`src/rtl/gcd_arbiter.sv`:
```
// gcd_arbiter: shares one GCD coprocessor between N requesters.
// Round-robin grant with a hold-while-presented lock on the issue side.
// An in-order tag FIFO steers each returning result to the requester that
// issued it. Both directions are zero-latency combinational paths.
//
// Handshake rule (every val/rdy pair in this block): a transfer happens on the
// rising edge where val and rdy are both high. A producer keeps val and its
// data stable until that transfer. The coprocessor returns results in the
// same order it accepted operands.
module gcd_arbiter #(
  parameter int W     = 32,
  parameter int N     = 4,
  parameter int DEPTH = 4
) (
  input  logic                     clk,
  input  logic                     reset,
  input  logic [N-1:0]             req_val,
  output logic [N-1:0]             req_rdy,
  input  logic [N*W-1:0]           req_bits_A,
  input  logic [N*W-1:0]           req_bits_B,
  output logic [N-1:0]             resp_val,
  input  logic [N-1:0]             resp_rdy,
  output logic [W-1:0]             resp_bits,
  output logic                     gcd_operands_val,
  input  logic                     gcd_operands_rdy,
  output logic [W-1:0]             gcd_operands_bits_A,
  output logic [W-1:0]             gcd_operands_bits_B,
  input  logic                     gcd_result_val,
  output logic                     gcd_result_rdy,
  input  logic [W-1:0]             gcd_result_bits,
  output logic [$clog2(DEPTH):0]   outstanding,
  output logic                     err_orphan
);

  localparam int TW = (N > 1) ? $clog2(N) : 1;
  localparam int PW = $clog2(DEPTH);
  localparam int CW = PW + 1;
  localparam logic [TW:0] N_WIDE = (TW+1)'(N);

  // Arbitration state
  logic [TW-1:0] ptr_q, ptr_d;
  logic          locked_q, locked_d;
  logic [TW-1:0] lidx_q, lidx_d;

  // Tag FIFO state
  logic [TW-1:0] tags_q [DEPTH];
  logic [PW-1:0] head_q, head_d;
  logic [PW-1:0] tail_q, tail_d;
  logic [CW-1:0] count_q, count_d;
  logic          err_orphan_q, err_orphan_d;

  logic          any_grant;
  logic [TW-1:0] grant;
  logic [TW:0]   scan_idx;
  logic          full, empty;
  logic [TW-1:0] head_tag;
  logic          issue_fire, return_fire;

  assign full     = (count_q == CW'(DEPTH));
  assign empty    = (count_q == '0);
  assign head_tag = tags_q[head_q];

  // Grant: the locked index while locked, else first valid from ptr upward
  always_comb begin
    any_grant = 1'b0;
    grant     = '0;
    scan_idx  = '0;
    if (locked_q) begin
      any_grant = 1'b1;
      grant     = lidx_q;
    end else begin
      for (int k = 0; k < N; k++) begin
        scan_idx = {1'b0, ptr_q} + (TW+1)'(k);
        if (scan_idx >= N_WIDE) scan_idx = scan_idx - N_WIDE;
        if (!any_grant && req_val[scan_idx[TW-1:0]]) begin
          any_grant = 1'b1;
          grant     = scan_idx[TW-1:0];
        end
      end
    end
  end

  // Issue side; all handshake outputs are forced low while in reset
  assign gcd_operands_val    = !reset && any_grant && !full;
  assign gcd_operands_bits_A = any_grant ? req_bits_A[grant*W +: W] : '0;
  assign gcd_operands_bits_B = any_grant ? req_bits_B[grant*W +: W] : '0;
  assign issue_fire          = gcd_operands_val && gcd_operands_rdy;

  // Only the granted requester may see its accept
  always_comb begin
    req_rdy = '0;
    if (!reset && any_grant && !full && gcd_operands_rdy) req_rdy[grant] = 1'b1;
  end

  // Return side: the head tag picks which requester sees the result
  always_comb begin
    resp_val = '0;
    if (!reset && !empty) resp_val[head_tag] = gcd_result_val;
  end

  assign gcd_result_rdy = !reset && !empty && resp_rdy[head_tag];
  assign resp_bits      = gcd_result_bits;
  assign return_fire    = gcd_result_val && gcd_result_rdy;

  assign outstanding = count_q;
  assign err_orphan  = err_orphan_q;

  // Next-state: pointer advance, lock, FIFO pointers/count, orphan flag
  always_comb begin
    ptr_d        = ptr_q;
    locked_d     = locked_q;
    lidx_d       = lidx_q;
    head_d       = head_q;
    tail_d       = tail_q;
    count_d      = count_q;
    err_orphan_d = err_orphan_q;
    if (issue_fire) begin
      ptr_d    = (grant == TW'(N-1)) ? '0 : grant + 1'b1;
      locked_d = 1'b0;
      tail_d   = tail_q + 1'b1;
    end else if (gcd_operands_val) begin
      // Presented but not taken: freeze the grant until it fires
      locked_d = 1'b1;
      lidx_d   = grant;
    end
    if (return_fire) head_d = head_q + 1'b1;
    case ({issue_fire, return_fire})
      2'b10:   count_d = count_q + 1'b1;
      2'b01:   count_d = count_q - 1'b1;
      default: count_d = count_q;
    endcase
    if (!reset && gcd_result_val && empty) err_orphan_d = 1'b1;
  end

  // Control registers with synchronous reset
  always_ff @(posedge clk) begin
    if (reset) begin
      ptr_q        <= '0;
      locked_q     <= 1'b0;
      lidx_q       <= '0;
      head_q       <= '0;
      tail_q       <= '0;
      count_q      <= '0;
      err_orphan_q <= 1'b0;
    end else begin
      ptr_q        <= ptr_d;
      locked_q     <= locked_d;
      lidx_q       <= lidx_d;
      head_q       <= head_d;
      tail_q       <= tail_d;
      count_q      <= count_d;
      err_orphan_q <= err_orphan_d;
    end
  end

  // Tag storage; contents are don't-care outside head..tail
  always_ff @(posedge clk) begin
    if (issue_fire) tags_q[tail_q] <= grant;
  end

endmodule

```
`config.mk`:
```
export PLATFORM = asap7
export DESIGN_NAME = gcd_arbiter
export DESIGN_NICKNAME = d
export VERILOG_FILES = /design/src/rtl/gcd_arbiter.sv
export SDC_FILE = /design/constraint.sdc
export NUM_CORES = 1
export LEC_CHECK = 0
export BUFFER_PORTS_ARGS = -buffer_cell BUFx3_ASAP7_75t_R
export CAP_MARGIN = 40
export CORE_AREA = 0.5 0.5 13.8 14
export CORNER = BC
export CTS_CLUSTER_DIAMETER = 30
export DETAILED_ROUTE_END_ITERATION = 8
export DIE_AREA = 0 0 14.3 14.5
export HOLD_SLACK_MARGIN = 6.0
export MAX_ROUTING_LAYER = M5
export PLACE_DENSITY = 0.7
export SLEW_MARGIN = 0
export SYNTH_ARGS = -nofsm -noshare
export SYNTH_HDL_FRONTEND = slang
export SYNTH_SLANG_ARGS = --single-unit
```
`constraint.sdc`:
```
# times in ps, capacitances in fF
create_clock -name clk -period 540 [get_ports clk]
set_input_delay 81 -clock clk [delete_from_list [all_inputs] [get_ports clk]]
set_output_delay 81 -clock clk [all_outputs]
set_load 5 [all_outputs]
```
[After elaboration in Yosys (flattened, before gate mapping)]
Memory sizes are Yosys's and may differ from the RTL's. A register that Yosys moved wholly into a read port is not among the register bits.
Index checks and enable logic that the tools add are counted.
Widths: inputs -> output; s select.
Word-level totals
  bits in registers: 13
  RAM bits: 8
  input bits: 300
  output and inout bits: 110
  word-level logic and storage cells: 108
  memories: 1
Cells by class
  $add $sub $neg: 12
  order comparisons: 12
  eq/ne operators: 4
  shift operators: 2
  multiplexer cells: 45
  bitwise logic cells: 2
  reductions and logical operators: 23
Memory list
  tags_q: depth 4, bits a word 2, rd ports 1, clocked after memory_dff 1, write ports 1, RTL line 46  | logic [TW-1:0] tags_q [DEPTH];
Operators with widths (number)
  $shiftx 128x8->32: 2
  $mux 32: 2
  $mux 2: 16
  $lt 2x3->1 const B: 6
  $mux 1: 17
  $logic_and 1x1->1: 13
  $bmux 1 s2: 5
  $ge 3x3->1 const B: 3
  $mux 4: 2
  $sub 2x1->2 const B: 4
  $add 2x1->2 const B: 3
  $add 2x2->3 const B: 2
  $logic_not 1->1: 6
  $pmux 3 s2: 1
  $and 4x4->4: 1
  $demux 1 s2: 2
  $eq 2x2->1 const B: 2
  $ge 2x1->1 const B: 2
  $add 2x1->3 const B: 1
  $add 3x1->3 const B: 1
  $eq 3x3->1 const B: 1
  $ge 2x3->1 const B: 1
  $logic_not 3->1: 1
  $sub 3x1->3 const B: 1
  other kinds (5): 5

[Depth between registers and ports, before layout]
  depth after elaboration: 24
  depth in mapped cells: 9

[Worst setup path before layout]
OpenSTA, ideal clock, no wires.
  path type: input-to-output
  from: input req_val[1]
  to: output gcd_operands_bits_B[21]
  data arrival time: 248.9 ps
  required time: 459.0 ps
  path slack: 210.1 ps
  stages on the path: 9
  path buffers: 2
  cells stage by stage: INVx1 > OR3x1 > OA211x2 > OA31x2 > BUFx4f > BUFx4f > AND2x2 > AO21x1 > AO22x1
Between the ends
  longest elaborated chain between the ends: 18
  elaborated cells on any way between the ends: 29
  those cells by class: 1 x shift; 22 x mux; 6 x reduce/logical
RTL lines
  from (decl): RTL line 17  | input logic [N-1:0] req_val,
  $bmux 1 s2: RTL line 75  | if (!any_grant && req_val[scan_idx[TW-1:0]]) begin
  $mux 1 (implied by the code): RTL line 75
  $mux 1: RTL line 75
  $mux 1: RTL line 68  | if (locked_q) begin
  $logic_not 1->1: RTL line 75
  $logic_and 1x1->1: RTL line 75
  $mux 1: RTL line 75
  $mux 1: RTL line 68
  [2 not listed]
  $mux 1: RTL line 75
  $mux 1: RTL line 68
  $logic_not 1->1: RTL line 75
  $logic_and 1x1->1: RTL line 75
  $mux 2: RTL line 75
  $mux 2: RTL line 68
  $shiftx 128x8->32: RTL line 86  | assign gcd_operands_bits_B = any_grant ? req_bits_B[grant*W +: W] : '0;
  $mux 32 *: RTL line 86
  to (decl): RTL line 27  | output logic [W-1:0] gcd_operands_bits_B,
Mark *: on every way between the ends. The rest lies on a longest branch, timed or not. The select of a mux whose other input is x is not followed.

[Worst setup path in the final report]
  from: input req_val[1]
  to: output gcd_operands_bits_A[12]
Between the ends
  longest elaborated chain between the ends: 18
  elaborated cells on any way between the ends: 29
  those cells by class: 1 x shift; 22 x mux; 6 x reduce/logical
RTL lines
  $bmux 1 s2: RTL line 75
  $mux 1 (implied by the code): RTL line 75
  $mux 1: RTL line 75
  $mux 1: RTL line 68
  $logic_not 1->1: RTL line 75
  $logic_and 1x1->1: RTL line 75
  $mux 1: RTL line 75
  $mux 1: RTL line 68
  [2 not listed]
  $mux 1: RTL line 75
  $mux 1: RTL line 68
  $logic_not 1->1: RTL line 75
  $logic_and 1x1->1: RTL line 75
  $mux 2: RTL line 75
  $mux 2: RTL line 68
  $shiftx 128x8->32: RTL line 85  | assign gcd_operands_bits_A = any_grant ? req_bits_A[grant*W +: W] : '0;
  $mux 32 *: RTL line 85
  to (decl): RTL line 26  | output logic [W-1:0] gcd_operands_bits_A,
Marked as above.

==> impl_metrics.tcl <==
set metrics [dict create \
    clk_latency_ps 40 \
    routed-via-count 6296 \
    dp_slack_ps 140 \
    grt_pass1_wl_um 2960 \
    worstPathRequired_ps 459 \
    dp_cells 939 \
    power.density_nw_per_um2 7480 \
    final_hold_viol_count 0 \
    row_count 49 \
    maxUsedRoutingLayer "M5" \
    yosys_warnings 1 \
    ys_seq_elements 23 \
    syn_nets 866 \
    synth_top_cell_by_area "AND2x2" \
    wire_per_inst_um 2.05 \
    multiInputGateArea_sq_um 44.2 \
    clk_pin_slew_ps 18 \
    yosysSeqAreaShare_pct 11.6 \
    grt_pass1_vias 5999 \
    detail-route-antenna-nets 0 \
    cts-root-buf "BUFx4" \
    cts_setup_buffers 0 \
    cts_hold_buf 0 \
    io_pins 410 \
    routed_wl_um 1940 \
    cts_tree "built" \
    rsz0062_at_grt "false" \
    skew_ps 2.01 \
    synth_top_area_share_pct 21.0 \
    drv_cap 0 \
    layout.cells.non_filler 943 \
    gp_congestion 0.617 \
    drv_slew 0 \
    drcViolationCount 0 \
    synthTopCellsByArea "AND2x2 21%, AO21x1 21%, AO22x2 14%" \
    wl_m4_um 297 \
    ys.flop_type "DFFHQNx1" \
    cts_buffer_depth 2 \
    fp.dieArea_sq_um 207 \
    synth_area_sq_um 57.9 \
    dpl.hpwl_um 1560 \
    worstSetupPathType "input port to output port" \
    antenna_cells 0 \
    io_buffers 345 \
    dr_wl_m3_um 741 \
    die_x_um 14.3 \
    tns_ps 0 \
    fmax_mhz 2440 \
    drtIter0Drc 232 \
    tightest_slew_ps 211 \
    seq_area_sq_um 6.71 \
    cts_max_level 1 \
    fin_crit_sh_pct 76.0 \
    cp_max_fo 88 \
    die_y_um 14.5 \
    irDropWorstVdd_mv 1.82 \
    cts_sinks 23 \
    maxSlewHeadroom_pct 34.2 \
    core_sq_um 175 \
    start_util_pct 33.1 \
    end_kind "output port" \
    worstSetupStartpointType "input port" \
    syn_to_final_growth_pct 49.3 \
    final.setup.worst_slack_ps 130 \
    cts_made_buffers 3 \
    hold_class "register to register" \
    grt_start_max_net_pins 89 \
    power_leakage_nw 58.8 \
    synthTopCellsByCount "139 x AND2x2, 138 x AO21x1, 62 x BUFx2" \
    via_per_inst 6.68 \
    cp.arrival_ps 329 \
    syn_inst 566 \
    finalSetupViolCount 0 \
    gr-total-overflow 0 \
    grt_usage_pct 14.0 \
    fin_hold_ws_ps 45.8 \
    wl_m2_um 684 \
    cts_resized 0 \
    synth.most_common_cell "AND2x2" \
    ys_types 33 \
    avgSynthCellArea_sq_um 0.102 \
    async_flop_share_pct 0 \
    final_nets 1146 \
    num-fill-cells 968 \
    firstDrtPassIters 4 \
    status "complete, no violations" \
    fin_crit_ps 410 \
    drive_above_1_share_pct 69.7 \
]
==> power by group <==
part	switching [W]	total [W]	internal (W)
sequential	0.0000135	0.000100	0.0000870
combinational	0.000235	0.000511	0.000275
clock	0.0000198	0.0000356	0.0000158
total	0.000269	0.000647	0.000378
==> through the flow <==
stage | cell area [sq um] | utilization, % | total power, W
floorplan | 57.9 | - | 0.000482
global placement | 85.8 | 49.0 | 0.000609
detailed placement | 86.1 | 49.2 | 0.000613
CTS | 86.5 | 49.4 | 0.000647
global route | 86.5 | 49.4 | 0.000667
finish | 86.5 | 49.4 | 0.000647
==> layout make-up <==
class                      count  share of cell area (%)
clock buffer                   4                   0.438
inverter                      25                    1.30
sequential                    23                    7.76
timing repair buffer         352                    36.1
multi-input combinational    441                    51.1
tap                           98                    3.31
==> kinds of logic after synthesis <==
group	synth area share, %
compound gates	44.9
xor+xnor	1.11
buf+inv	12.2
flops	11.6
simple gates	30.2
==> registers in the layout, indices dropped and copies added, names as in the netlist, named ones only <==
name	cells
tags_q	8
outstanding	3
head_q	2
lidx_q	2
ptr_q	2
tail_q	2
err_orphan	1
locked_q	1
==> worst max-delay path: stages <==
cell and delay [ps]:
BUFx3 12, INVx1 8, OR3x1 20, OA211x2 27, OR3x1 26, NAND2x2 11, BUFx6f 22, AO21x1 28
AO22x2 18, BUFx3 17
==> layout by cell type, fill, tap and decap left out, types with 3 or more instances in the layout <==
master,count
AND2x2,139
AND3x1,8
AND4x1,3
AO21x1,137
AO21x2,3
AO22x1,8
AO22x2,56
BUFx3,348
BUFx4,3
BUFx6f,3
DFFHQNx1,23
INVx1,23
NAND2x1,21
NOR2x1,7
OA211x2,8
OA21x2,13
OAI21x1,3
OR3x1,15
XNOR2x2,3
==> final timing paths <==
path	startpoint	to	slack [ps]	cells after the start
setup / recovery	req_val[1]	gcd_operands_bits_A[12]	130	10
hold / removal	tags_q[1][0]$_DFFE_PP_	tags_q[1][0]$_DFFE_PP_	46	2
setup reg to reg	ptr_q[1]$_SDFFE_PP0P_	ptr_q[1]$_SDFFE_PP0P_	295	9
hold reg to reg	tags_q[1][0]$_DFFE_PP_	tags_q[1][0]$_DFFE_PP_	46	2
==> routing by layer <==
layer	GRT usage, %	vias to the layer above
M1	-	2509
M2	24.5	3028
M3	18.3	503
M4	4.59	256
M5	5.88	0
M6	-	0
M7	-	-
Power figures use the tool's default switching activity.
